$ cat src/rtl/cnn_conv_engine.sv
// Fixed-point tiled convolution engine: Tm x Tn channel tile per cycle,
// one output pixel (Tm lanes) emitted per valid/ready beat.
module cnn_conv_engine #(
  parameter int N_p    = 4,
  parameter int M_p    = 4,
  parameter int K_p    = 2,
  parameter int R_p    = 16,
  parameter int C_p    = 16,
  parameter int S_p    = 1,
  parameter int Tn_p   = 2,
  parameter int Tm_p   = 2,
  parameter int DW_p   = 16,
  parameter int FRAC_p = 8,
  localparam int NT  = N_p / Tn_p,
  localparam int MT  = M_p / Tm_p,
  localparam int RO  = (R_p - K_p) / S_p + 1,
  localparam int CO  = (C_p - K_p) / S_p + 1,
  localparam int FAW = (NT*R_p*C_p > 1) ? $clog2(NT*R_p*C_p) : 1,
  localparam int WAW = (MT*NT*K_p*K_p > 1) ? $clog2(MT*NT*K_p*K_p) : 1,
  localparam int CHW = (MT > 1) ? $clog2(MT) : 1,
  localparam int ROW = (RO > 1) ? $clog2(RO) : 1,
  localparam int COW = (CO > 1) ? $clog2(CO) : 1
) (
  input  logic                      clk_i,
  input  logic                      reset_i,
  input  logic                      start_i,
  input  logic                      relu_i,
  output logic                      busy_o,
  output logic                      done_o,
  output logic                      fm_rd_o,
  output logic [FAW-1:0]            fm_addr_o,
  input  logic [Tn_p*DW_p-1:0]      fm_data_i,
  output logic                      wt_rd_o,
  output logic [WAW-1:0]            wt_addr_o,
  input  logic [Tm_p*Tn_p*DW_p-1:0] wt_data_i,
  output logic                      out_valid_o,
  input  logic                      out_ready_i,
  output logic [Tm_p*DW_p-1:0]      out_data_o,
  output logic [CHW-1:0]            out_ch_o,
  output logic [ROW-1:0]            out_row_o,
  output logic [COW-1:0]            out_col_o
);

  localparam int AW  = 2*DW_p + $clog2(N_p*K_p*K_p);
  localparam int TIW = (NT > 1) ? $clog2(NT) : 1;
  localparam int KW  = (K_p > 1) ? $clog2(K_p) : 1;

  localparam logic [2:0] S_IDLE  = 3'd0;
  localparam logic [2:0] S_FETCH = 3'd1;
  localparam logic [2:0] S_DRAIN = 3'd2;
  localparam logic [2:0] S_EMIT  = 3'd3;
  localparam logic [2:0] S_DONE  = 3'd4;

  localparam logic signed [AW-1:0] SMAX = AW'(2**(DW_p-1) - 1);
  localparam logic signed [AW-1:0] SMIN = ~SMAX;

  logic [2:0]     st_q, st_d;
  logic           relu_q, relu_d;
  logic           pend_q, pend_d;
  logic [TIW-1:0] ti_q, ti_d;
  logic [KW-1:0]  i_q, i_d;
  logic [KW-1:0]  j_q, j_d;
  logic [CHW-1:0] to_q, to_d;
  logic [ROW-1:0] orow_q, orow_d;
  logic [COW-1:0] ocol_q, ocol_d;
  logic signed [AW-1:0] acc_q [Tm_p];
  logic signed [AW-1:0] acc_d [Tm_p];

  logic last_rd, last_px;
  logic signed [DW_p-1:0]   fa, wb;
  logic signed [2*DW_p-1:0] prod;

  assign last_rd = (j_q == KW'(K_p-1)) && (i_q == KW'(K_p-1)) &&
                   (ti_q == TIW'(NT-1));
  assign last_px = (ocol_q == COW'(CO-1)) && (orow_q == ROW'(RO-1)) &&
                   (to_q == CHW'(MT-1));

  always_comb begin
    st_d   = st_q;
    relu_d = relu_q;
    pend_d = (st_q == S_FETCH);
    ti_d   = ti_q;
    i_d    = i_q;
    j_d    = j_q;
    to_d   = to_q;
    orow_d = orow_q;
    ocol_d = ocol_q;
    fa     = '0;
    wb     = '0;
    prod   = '0;
    for (int tm = 0; tm < Tm_p; tm++) begin
      acc_d[tm] = acc_q[tm];
      if (pend_q) begin
        for (int tn = 0; tn < Tn_p; tn++) begin
          fa   = fm_data_i[tn*DW_p +: DW_p];
          wb   = wt_data_i[(tm*Tn_p+tn)*DW_p +: DW_p];
          prod = fa * wb;
          acc_d[tm] = acc_d[tm] + AW'(prod);
        end
      end
    end
    unique case (st_q)
      S_IDLE: begin
        if (start_i) begin
          st_d   = S_FETCH;
          relu_d = relu_i;
          for (int tm = 0; tm < Tm_p; tm++) acc_d[tm] = '0;
        end
      end
      S_FETCH: begin
        // reduction counters wrap to zero on the last read of the pixel
        if (j_q == KW'(K_p-1)) begin
          j_d = '0;
          if (i_q == KW'(K_p-1)) begin
            i_d  = '0;
            ti_d = (ti_q == TIW'(NT-1)) ? '0 : ti_q + TIW'(1);
          end else begin
            i_d = i_q + KW'(1);
          end
        end else begin
          j_d = j_q + KW'(1);
        end
        if (last_rd) st_d = S_DRAIN;
      end
      S_DRAIN: st_d = S_EMIT;
      S_EMIT: begin
        if (out_ready_i) begin
          if (ocol_q == COW'(CO-1)) begin
            ocol_d = '0;
            if (orow_q == ROW'(RO-1)) begin
              orow_d = '0;
              to_d   = (to_q == CHW'(MT-1)) ? '0 : to_q + CHW'(1);
            end else begin
              orow_d = orow_q + ROW'(1);
            end
          end else begin
            ocol_d = ocol_q + COW'(1);
          end
          if (last_px) begin
            st_d = S_DONE;
          end else begin
            st_d = S_FETCH;
            for (int tm = 0; tm < Tm_p; tm++) acc_d[tm] = '0;
          end
        end
      end
      S_DONE:  st_d = S_IDLE;
      default: st_d = S_IDLE;
    endcase
  end

  always_ff @(posedge clk_i or negedge reset_i) begin
    if (!reset_i) begin
      st_q   <= S_IDLE;
      relu_q <= 1'b0;
      pend_q <= 1'b0;
      ti_q   <= '0;
      i_q    <= '0;
      j_q    <= '0;
      to_q   <= '0;
      orow_q <= '0;
      ocol_q <= '0;
      for (int tm = 0; tm < Tm_p; tm++) acc_q[tm] <= '0;
    end else begin
      st_q   <= st_d;
      relu_q <= relu_d;
      pend_q <= pend_d;
      ti_q   <= ti_d;
      i_q    <= i_d;
      j_q    <= j_d;
      to_q   <= to_d;
      orow_q <= orow_d;
      ocol_q <= ocol_d;
      for (int tm = 0; tm < Tm_p; tm++) acc_q[tm] <= acc_d[tm];
    end
  end

  assign busy_o      = (st_q != S_IDLE);
  assign done_o      = (st_q == S_DONE);
  assign fm_rd_o     = (st_q == S_FETCH);
  assign wt_rd_o     = (st_q == S_FETCH);
  assign out_valid_o = (st_q == S_EMIT);
  assign out_ch_o    = to_q;
  assign out_row_o   = orow_q;
  assign out_col_o   = ocol_q;

  assign fm_addr_o = FAW'(((int'(ti_q)*R_p + int'(orow_q)*S_p + int'(i_q))
                     * C_p) + int'(ocol_q)*S_p + int'(j_q));
  assign wt_addr_o = WAW'(((int'(to_q)*NT + int'(ti_q))*K_p + int'(i_q))
                     * K_p + int'(j_q));

  logic signed [AW-1:0] sh;
  logic [DW_p-1:0]      ln;

  // floor shift, clamp to DW_p, then optional ReLU
  always_comb begin
    sh         = '0;
    ln         = '0;
    out_data_o = '0;
    for (int tm = 0; tm < Tm_p; tm++) begin
      sh = acc_q[tm] >>> FRAC_p;
      if (sh > SMAX)      ln = SMAX[DW_p-1:0];
      else if (sh < SMIN) ln = SMIN[DW_p-1:0];
      else                ln = sh[DW_p-1:0];
      if (relu_q && ln[DW_p-1]) ln = '0;
      out_data_o[tm*DW_p +: DW_p] = ln;
    end
  end

endmodule

$ cat config.mk
export PLATFORM = ihp-sg13g2
export DESIGN_NAME = cnn_conv_engine
export DESIGN_NICKNAME = d
export VERILOG_FILES = /design/src/rtl/cnn_conv_engine.sv
export SDC_FILE = /design/constraint.sdc
export NUM_CORES = 2
export LEC_CHECK = 0
export BUFFER_PORTS_ARGS = -buffer_cell sg13g2_buf_2
export CAP_MARGIN = 20
export CORE_MARGIN = 20
export CORE_UTILIZATION = 30
export CTS_BUF_LIST = sg13g2_buf_8 sg13g2_buf_16
export CTS_CLUSTER_SIZE = 4
export DETAILED_ROUTE_END_ITERATION = 10
export GPL_TIMING_DRIVEN = 0
export REMOVE_ABC_BUFFERS = 1
export SYNTH_ARGS = -nofsm -noshare
export SYNTH_HDL_FRONTEND = slang
export SYNTH_SLANG_ARGS = --single-unit
$ cat constraint.sdc
create_clock -name clk_i -period 6.6 [get_ports clk_i]
set_input_delay 1.32 -clock clk_i [delete_from_list [all_inputs] [get_ports clk_i]]
set_output_delay 1.32 -clock clk_i [all_outputs]
set_load 0.03 [all_outputs]
$ cat ihp-sg13g2_excerpts/config.mk
# Excerpt of ihp-sg13g2/config.mk
# A value set with ?= is a default, which the design's own settings replace.
export DONT_USE_CELLS += \
sg13g2_lgcp_1 \
sg13g2_sighold \
sg13g2_slgcp_1 \
sg13g2_dfrbp_2
export IO_PLACER_V ?= Metal2
export IO_PLACER_H ?= Metal3
export MIN_ROUTING_LAYER    ?= Metal2
export MAX_ROUTING_LAYER    ?= Metal5
$ cat ihp-sg13g2_excerpts/tech.lef
# Excerpt of ihp-sg13g2/lef/sg13g2_tech.lef
LAYER Metal1
  TYPE ROUTING ;
  DIRECTION HORIZONTAL ;
  PITCH 0.42 ;
  WIDTH 0.16 ;
END Metal1
LAYER Metal2
  TYPE ROUTING ;
  DIRECTION VERTICAL ;
  PITCH 0.48 ;
  WIDTH 0.20 ;
END Metal2
LAYER Metal3
  TYPE ROUTING ;
  DIRECTION HORIZONTAL ;
  PITCH 0.42 ;
  WIDTH 0.20 ;
END Metal3
LAYER Metal4
  TYPE ROUTING ;
  DIRECTION VERTICAL ;
  PITCH 0.48 ;
  WIDTH 0.20 ;
END Metal4
LAYER Metal5
  TYPE ROUTING ;
  DIRECTION HORIZONTAL ;
  PITCH 0.42 ;
  WIDTH 0.20 ;
END Metal5
# Excerpt of ihp-sg13g2/lef/sg13g2_stdcell.lef
SITE CoreSite
  CLASS CORE ;
  SIZE 0.48 BY 3.78 ;
END CoreSite
$ cat ihp-sg13g2_excerpts/setRC.tcl
# Excerpt of ihp-sg13g2/setRC.tcl
# kohm/um and pF/um, for estimates until the routed wires are extracted.
set_layer_rc -layer Metal2 -resistance 2.53519E-03 -capacitance 1.69121E-04
set_layer_rc -layer Metal3 -resistance 1.54329E-03 -capacitance 1.82832E-04
set_layer_rc -layer Metal4 -resistance 6.31424E-04 -capacitance 1.66454E-04
set_layer_rc -layer Metal5 -resistance 6.84051E-04 -capacitance 8.57431E-05
set_wire_rc -signal -resistance 2.07259E-03 -capacitance 1.73072E-04
set_wire_rc -clock -resistance 2.48603E-03 -capacitance 1.44812E-04
$ cat ihp-sg13g2_excerpts/cells.lib
/* Parts of the Liberty data used for synthesis and timing (excerpt, values as in the source). It
   holds, for a selection of cell families, the type with the most instances after synthesis. Some
   cells of the worst setup path after synthesis are included. Delay tables are given for some arcs
   of that path, cut to the rows and columns near its slews and loads. Of an arc's conditions, only
   those that set its delay on the path are kept. Other cells, attributes and tables are omitted. */
/* ihp-sg13g2/lib/sg13g2_stdcell_typ_1p20V_25C.lib */
library (sg13g2_stdcell_typ_1p20V_25C) {
  delay_model : table_lookup;
  capacitive_load_unit (1,pf);
  leakage_power_unit : "1pW";
  time_unit : "1ns";
  voltage_unit : "1V";
  input_threshold_pct_fall : 50;
  input_threshold_pct_rise : 50;
  nom_temperature : 25;
  nom_voltage : 1.2;
  output_threshold_pct_fall : 50;
  output_threshold_pct_rise : 50;
  slew_lower_threshold_pct_fall : 20;
  slew_lower_threshold_pct_rise : 20;
  slew_upper_threshold_pct_fall : 80;
  slew_upper_threshold_pct_rise : 80;
  operating_conditions (sg13g2_stdcell_typ_1p20V_25C) {
    process : 1;
    temperature : 25;
    voltage : 1.2;
  }
  lu_table_template (TIMING_DELAY_7x7ds1) {
    variable_1 : input_net_transition;
    variable_2 : total_output_net_capacitance;
  }
  cell (sg13g2_a22oi_1) {
    area : 10.8486;
    pin (Y) {
      direction : "output";
      function : "!((A1*A2)+(B1*B2))";
      max_capacitance : 0.3;
      timing () {
        related_pin : "A1";
        timing_sense : negative_unate;
        timing_type : combinational;
        when : "(A2 * B1)";
        cell_fall (TIMING_DELAY_7x7ds1) {
          index_1 ("0.0966, 0.174");
          index_2 ("0.001, 0.0234, 0.039");
          values ( \
            "0.0760862, 0.181709, 0.246306", \
            "0.0964667, 0.219119, 0.286968" \
          );
        }
      }
    }
    pin (A1) {
      direction : "input";
      capacitance : 0.00310361;
    }
    pin (A2) {
      direction : "input";
      capacitance : 0.00309569;
    }
    pin (B1) {
      direction : "input";
      capacitance : 0.00303787;
    }
    pin (B2) {
      direction : "input";
      capacitance : 0.00301539;
    }
  }
  cell (sg13g2_and3_2) {
    area : 12.7008;
    pin (X) {
      direction : "output";
      function : "(A*B*C)";
      max_capacitance : 0.6;
      timing () {
        related_pin : "B";
        timing_sense : positive_unate;
        timing_type : combinational;
        cell_fall (TIMING_DELAY_7x7ds1) {
          index_1 ("0.0186, 0.0966");
          index_2 ("0.001, 0.0468");
          values ( \
            "0.078297, 0.144475", \
            "0.118345, 0.185315" \
          );
        }
      }
    }
    pin (A) {
      direction : "input";
      capacitance : 0.00255446;
    }
    pin (B) {
      direction : "input";
      capacitance : 0.00252396;
    }
    pin (C) {
      direction : "input";
      capacitance : 0.00252784;
    }
  }
  cell (sg13g2_buf_2) {
    area : 9.072;
    pin (X) {
      direction : "output";
      function : "A";
      max_capacitance : 0.6;
      timing () {
        related_pin : "A";
        timing_sense : positive_unate;
        timing_type : combinational;
        cell_rise (TIMING_DELAY_7x7ds1) {
          index_1 ("0.0966, 0.174");
          index_2 ("0.001, 0.0468, 0.078");
          values ( \
            "0.0935084, 0.164723, 0.20844", \
            "0.117733, 0.190429, 0.234213" \
          );
        }
      }
    }
    pin (A) {
      direction : "input";
      capacitance : 0.00261926;
    }
  }
  cell (sg13g2_nand2_1) {
    area : 7.2576;
    cell_leakage_power : 81.2456;
    pin (Y) {
      direction : "output";
      function : "!(A*B)";
      max_capacitance : 0.3;
    }
    pin (A) {
      direction : "input";
      capacitance : 0.00288593;
    }
    pin (B) {
      direction : "input";
      capacitance : 0.00297812;
    }
  }
  cell (sg13g2_nor2_1) {
    area : 7.2576;
    cell_leakage_power : 82.9235;
    pin (Y) {
      direction : "output";
      function : "!(A+B)";
      max_capacitance : 0.3;
    }
    pin (A) {
      direction : "input";
      capacitance : 0.00304068;
    }
    pin (B) {
      direction : "input";
      capacitance : 0.00291906;
    }
  }
  cell (sg13g2_o21ai_1) {
    area : 9.072;
    cell_leakage_power : 126.64;
    pin (Y) {
      direction : "output";
      function : "!((A1+A2)*B1)";
      max_capacitance : 0.3;
      timing () {
        related_pin : "A2";
        timing_sense : negative_unate;
        timing_type : combinational;
        cell_fall (TIMING_DELAY_7x7ds1) {
          index_1 ("0.0186, 0.0966, 0.174");
          index_2 ("0.001, 0.0234, 0.039");
          values ( \
            "0.0393224, 0.133673, 0.19786", \
            "0.0625656, 0.168741, 0.233757", \
            "0.0752713, 0.197652, 0.26575" \
          );
        }
      }
    }
    pin (A1) {
      direction : "input";
      capacitance : 0.00337155;
    }
    pin (A2) {
      direction : "input";
      capacitance : 0.0033406;
    }
    pin (B1) {
      direction : "input";
      capacitance : 0.00320963;
    }
  }
  cell (sg13g2_or3_1) {
    area : 12.7008;
    pin (X) {
      direction : "output";
      function : "(A+B+C)";
      max_capacitance : 0.3;
      timing () {
        related_pin : "B";
        timing_sense : positive_unate;
        timing_type : combinational;
        cell_fall (TIMING_DELAY_7x7ds1) {
          index_1 ("0.0186, 0.0966");
          index_2 ("0.001, 0.0234");
          values ( \
            "0.128107, 0.203094", \
            "0.156272, 0.231527" \
          );
        }
      }
    }
    pin (A) {
      direction : "input";
      capacitance : 0.00259423;
    }
    pin (B) {
      direction : "input";
      capacitance : 0.00252763;
    }
    pin (C) {
      direction : "input";
      capacitance : 0.00240308;
    }
  }
  cell (sg13g2_xnor2_1) {
    area : 14.5152;
    cell_leakage_power : 194.767;
    pin (Y) {
      direction : "output";
      function : "!(A^B)";
      max_capacitance : 0.3;
      timing () {
        related_pin : "B";
        timing_sense : non_unate;
        timing_type : combinational;
        cell_rise (TIMING_DELAY_7x7ds1) {
          index_1 ("0.0186, 0.0966");
          index_2 ("0.001, 0.0234, 0.039");
          values ( \
            "0.04714, 0.18021, 0.270233", \
            "0.0754391, 0.216223, 0.306536" \
          );
        }
      }
    }
    pin (A) {
      direction : "input";
      capacitance : 0.00562179;
    }
    pin (B) {
      direction : "input";
      capacitance : 0.00508831;
    }
  }
}
; Word level (Yosys, flattened, before mapping)
; Index checks and enable logic that the tools add are counted.
[word_totals]
ff_bits = 89
output_inout_bits = 59
wordCells = 83
[classes]
addsub = 17
n_mul = 4
order_cmp = 4
eq_ne = 9
mux = 23
n_reduce_logical = 15
[op_table]
columns = cell, count
row1 = $mux W72, 3
row2 = $add A36 B32 Y36, 4
row3 = $pmux W72 S2, 1
row4 = $mul A16 B16 Y32, 4
row5 = $mux W16, 6
row6 = $mux W36, 2
row7 = $gt A28 B16 Y1 const B, 2
row8 = $lt A28 B16 Y1 const B, 2
row9 = $mux W3, 4
row10 = $pmux W3 S4, 1
row11 = $add A9 B1 Y9, 1
row12 = $add A9 B4 Y9, 1
row13 = $reduce_and A3 Y1, 3
row14 = $add A4 B1 Y4 const B, 2
row15 = $eq A4 B4 Y1 const B, 2
row16 = $mux W4, 2
row17 = $eq A3 B2 Y1 const B, 2
row18 = $logic_and A1 B1 Y1, 6
row19 = $reduce_and A2 Y1, 3
row20 = $add A5 B1 Y5, 1
row21 = $add A5 B4 Y5, 1
row22 = $add A1 B1 Y1 const B, 4
row23 = $add A4 B1 Y4, 1
row24 = $mux W1, 4
row25 = 9 further kinds, 10

; Longest topological paths before layout
[depth]
word_depth = 7
depth_mapped = 52

; Least setup slack after synthesis
; OpenSTA, ideal clock, no wires.
[synth_timing]
kind = in2reg
startpoint = input port fm_data_i[1]
endpoint = register acc_q[34] (netlist name)
setup_ps = 125
arrival_time_ps = 6338
t_required_ps = 6475
slack_ps = 137
stages = 47
n_path_buf = 9
path_cell_list = buf_8 buf_8 buf_8 nand2_2 xor2_1 xnor2_1 a22oi_1 a221oi_1 xor2_1 a21o_1 xor2_1 xnor2_1 xor2_1 xnor2_1 buf_8 xor2_1 xnor2_1 xnor2_1 [... 11 more ...] or2_1 buf_4 a221oi_1 buf_4 nor3_2 o21ai_1 a221oi_1 or3_1 a221oi_1 o21ai_1 a221oi_1 buf_2 o21ai_1 and3_2 o21ai_1 and4_1 o21ai_1 a21oi_2
[synth_lines]
columns = element, line_no
row1 = from (decl), 32  ; input logic [Tn_p*DW_p-1:0] fm_data_i,
row2 = to (decl), 66  ; logic signed [AW-1:0] acc_q [Tm_p];

; The excerpt's cells in the synthesized netlist
[synth_cells_by_type]
columns = cell_type, count, area_um2
row1 = xnor2_1, 1989, 28870.7
row2 = nand2_1, 1874, 13600.7
row3 = o21ai_1, 1256, 11394.4
row4 = nor2_1, 1029, 7468.1
row5 = buf_2, 202, 1832.5
row6 = a22oi_1, 199, 2158.9
row7 = or3_1, 22, 279.4
row8 = and3_2, 1, 12.7
row9 = types not in the excerpt (34), 5304, 58244.1
row10 = total, 11876, 123861.6

; Cell delays on the worst setup path before layout
; OpenSTA, ideal clock, no wires.
[synth_launch]
kind = in2reg
port_arrival_ns = 1.3200
[synth_arcs]
columns = cell_type, pins, edges, in_slew_ns, load_pF, arc_delay_ns
row1 = buf_8, A->X, fall->fall, 0.0000, 0.0344, 0.0659
row2 = buf_8, A->X, fall->fall, 0.0278, 0.0507, 0.0850
row3 = buf_8, A->X, fall->fall, 0.0346, 0.0340, 0.0823
row4 = nand2_2, A->Y, fall->rise, 0.0287, 0.0052, 0.0292
row5 = xor2_1, B->X, rise->rise, 0.0254, 0.0051, 0.1012
row6 = xnor2_1, B->Y, rise->rise, 0.0719, 0.0163, 0.1611
row7 = a22oi_1, A1->Y, rise->fall, 0.1663, 0.0059, 0.1211
row8 = a221oi_1, B1->Y, fall->rise, 0.0864, 0.0052, 0.1569
row9 = xor2_1, B->X, rise->rise, 0.1368, 0.0084, 0.1602
row10 = a21o_1, A1->X, rise->rise, 0.1020, 0.0087, 0.1429
row11 = xor2_1, A->X, rise->rise, 0.0517, 0.0051, 0.1120
row12 = xnor2_1, B->Y, rise->rise, 0.0722, 0.0118, 0.1330
row13 = [... 23 more ...], -, -, -, -, -
row14 = a221oi_1, B2->Y, rise->fall, 0.0974, 0.0025, 0.0870
row15 = or3_1, B->X, fall->fall, 0.0752, 0.0090, 0.1752
row16 = a221oi_1, B2->Y, fall->rise, 0.0522, 0.0035, 0.1424
row17 = o21ai_1, A2->Y, rise->fall, 0.1150, 0.0030, 0.0752
row18 = a221oi_1, B2->Y, fall->rise, 0.0488, 0.0027, 0.1334
row19 = buf_2, A->X, rise->rise, 0.1044, 0.0097, 0.1095
row20 = o21ai_1, B1->Y, rise->fall, 0.0353, 0.0025, 0.0415
row21 = and3_2, B->X, fall->fall, 0.0384, 0.0060, 0.0957
row22 = o21ai_1, A2->Y, fall->rise, 0.0272, 0.0057, 0.0951
row23 = and4_1, C->X, rise->rise, 0.0951, 0.0035, 0.1729
row24 = o21ai_1, A2->Y, rise->fall, 0.0412, 0.0060, 0.0678
row25 = a21oi_2, A2->Y, fall->rise, 0.0598, 0.0014, 0.0668
[synth_path_end]
arrival_time_ns = 6.3379
t_required_ns = 6.4753
slack_ns = 0.1374

==> run summary <==
Full die area: 466000 sq um
RSZ-0062 raised after global routing: true
Setup crit start kind: primary input
Failing checks: fanout limit, setup timing
Ys flop type: dfrbpq_1
Hold Path Class: reg -> reg
Clk_skew: 0.0311 ns
WL Metal3: 157000 um
CP arrival: 7.29 ns
Metal4 Wirelength: 30600 um
Distinct cells, synth: 42
Taps Inserted: 0
Vias in the first global route: 70170
Total CTS buffers: 17
Worst-path clk slew: 0.03 ns
CTS tree: built
Avg WL per Cell: 28.4 um
First-pass GRT wire length: 496000 um
Sequential area share after synthesis: 0.0352
Syn Inst Count: 11876
Status: finished with violations
Setup TNS: -6.99 ns
Slew headroom: 0.765
Port Buffers: 159
Area of the core: 410000 sq um
Multi-input logic area: 105000 sq um
Worst-margin pin slew: 0.590 ns
Worst path most repeated cell: buf_1
Skew-Pair Late Insertion Delay: 0.28 ns
Pre-CTS WS: -2.13 ns
Hold buffer count at CTS: 0
Crit-path max FO: 6
GR Overflow Total: 0
Cell count of the worst reg-to-reg path: 44
DIE WIDTH: 683 um
Starting Density: 0.302
Worst setup EP type: flop
#FFs+latches synth: 89
Hold depth: 1
H-tree Lvls: 4
Final count of hold timing violations: 0
Average size of a mapped cell: 10.4 sq um
Routability congestion estimate: 0.478
Setup ws final: -0.568 ns
Number of synthesis warnings: 1
Initial antenna violation count: 21
Max Root-Sink Buffers: 2
Post-Place Cells: 11544
Layout fillers: 28238
Vias per cell: 6.42
CP max-delay cell: or4_1
Count of final setup violators: 17
Max-cap viol count: 0
Max-fanout violation count: 1
Finished Layout Cells: 12300
Commonest non-fill, non-tap cells in the layout: xnor2_1 (1989), nand2_1 (1819), o21ai_1 (1256), buf_1 (1157), nor2_1 (1003)
Via count: 78958
Share of cells above drive strength 1: 0.0749
Area growth syn-to-layout: 5.02%
DRC: 0
Routed Antenna Nets: 0
IO Pins: 160
Tmin final: 7.17 ns
CTS root buf: buf_16
Fin crit share: 1.09
Most common cell after layout, fill and taps aside: xnor2_1
Net count, final: 12393
First drt pass iteration count: 6
Iteration-0 DRC Markers: 5574
GRT Overall Usage: 0.0901
Final wirelength: 350000 um
Crit path required time: 6.72 ns
Sink Count: 89
Wl on Metal2: 160000 um
WS Path Type: in -> reg
Slew Viols, Final: 0
Die height: 683 um
Row cnt: 169
Mapped Area: 124000 sq um
Register area: 4360 sq um
Pin count of the biggest net entering global routing: 17
Hpwl dp: 288000 um
Slowest cell delay on critical path: 0.26 ns
Hold slack: 0.299 ns
Fmax: 0.140 GHz
==> path summary, 6_finish.rpt <==
path                                     startpoint                   to  slack, ns
worst min register to register  st_q[2]$_DFFE_PN0P_  st_q[1]$_DFFE_PN0P_       0.30
worst min-delay path            st_q[2]$_DFFE_PN0P_  st_q[1]$_DFFE_PN0P_       0.30
worst max-delay path                  wt_data_i[52]  acc_q[23]$_DFF_PN0_      -0.57
worst max register to register   acc_q[5]$_DFF_PN0_  acc_q[34]$_DFF_PN0_       0.67
min in group asynchronous                   reset_i  acc_q[59]$_DFF_PN0_       1.79
max in group asynchronous                   reset_i  acc_q[48]$_DFF_PN0_       3.76
==> cell usage after synthesis (37+ instances only) <==
cell	instances	share of area
dfrbpq_1	89	0.035
and3_1	45	0.0046
o21ai_1	1256	0.092
xnor2_1	1989	0.23
a21o_1	219	0.022
buf_8	117	0.022
a22oi_1	199	0.017
nand3_1	188	0.014
nand4_1	120	0.011
and2_1	347	0.025
buf_2	202	0.015
or2_1	291	0.021
buf_4	102	0.012
nand3b_1	37	0.0038
nor2_1	1029	0.060
nor2b_1	231	0.017
xor2_1	659	0.077
buf_1	952	0.056
nand2_1	1874	0.11
nand2b_1	295	0.022
inv_1	315	0.014
a221oi_1	116	0.014
a21oi_1	849	0.062
nor3_1	143	0.010
mux2_1	57	0.0083
==> stage by stage <==
| stage | utilization | instance area [sq um] |
|---|---|---|
| after floorplan | - | 110000 |
| after global placement | 0.272 | 111000 |
| after detailed placement | 0.288 | 118000 |
| after CTS | 0.296 | 121000 |
| after global routing | 0.317 | 130000 |
| final | 0.317 | 130000 |
==> layer usage <==
layer	up-vias	global-route usage	share of wire
Metal3	3717	0.153	0.45
Metal4	157	0.00710	0.088
Metal2	36083	0.205	0.46
Metal1	39001	-	-
Metal5	-	0.000786	0.0044
==> kinds of logic (layout without fill, tap and decap cells) <==
kind of cell / Yosys count / in the layout / share of synthesized area
xor+xnor: 2648 / 2648 / 0.310
other cells: 0 / 3 / 0
compound gates: 2659 / 2659 / 0.210
buf+inv: 1710 / 2131 / 0.126
simple gates: 4712 / 4712 / 0.310
flops: 89 / 89 / 0.0352
mux: 58 / 58 / 0.00866
==> worst max-delay path: cells and delay by family <==
| kind | cells | cell delay (ns) |
|---|---|---|
| and+or+nand+nor | 10 | 1.17 |
| buffers and inverters | 32 | 2.46 |
| xor gates and xnor gates | 1 | 0.08 |
| AOI/OAI and AO/OA | 18 | 2.24 |
==> timing repair <==
action,in CTS,in global routing
setup buffers,273,556
pin swaps,142,539
endpoints found under the setup margin,32,28
resized for setup,236,847
==> state kept, by name (all words and copies together) (netlist names) <==
name,flops
acc_q,72
out_col_o,4
out_row_o,4
st_q,3
i_q,1
j_q,1
out_ch_o,1
pend_q,1
relu_q,1
ti_q,1
==> layout make-up <==
cell class / instances / share of cell area
diodes: 3 / 0.000126
clock buffers: 17 / 0.00593
clock inverters: 7 / 0.000293
inverters: 317 / 0.0138
multi-input cells: 10077 / 0.806
flip-flops and latches: 89 / 0.0335
repair buffers: 1790 / 0.140
Power is not shown: default switching activity piles up to over one toggle a cycle in this logic, so the estimate is an artifact.
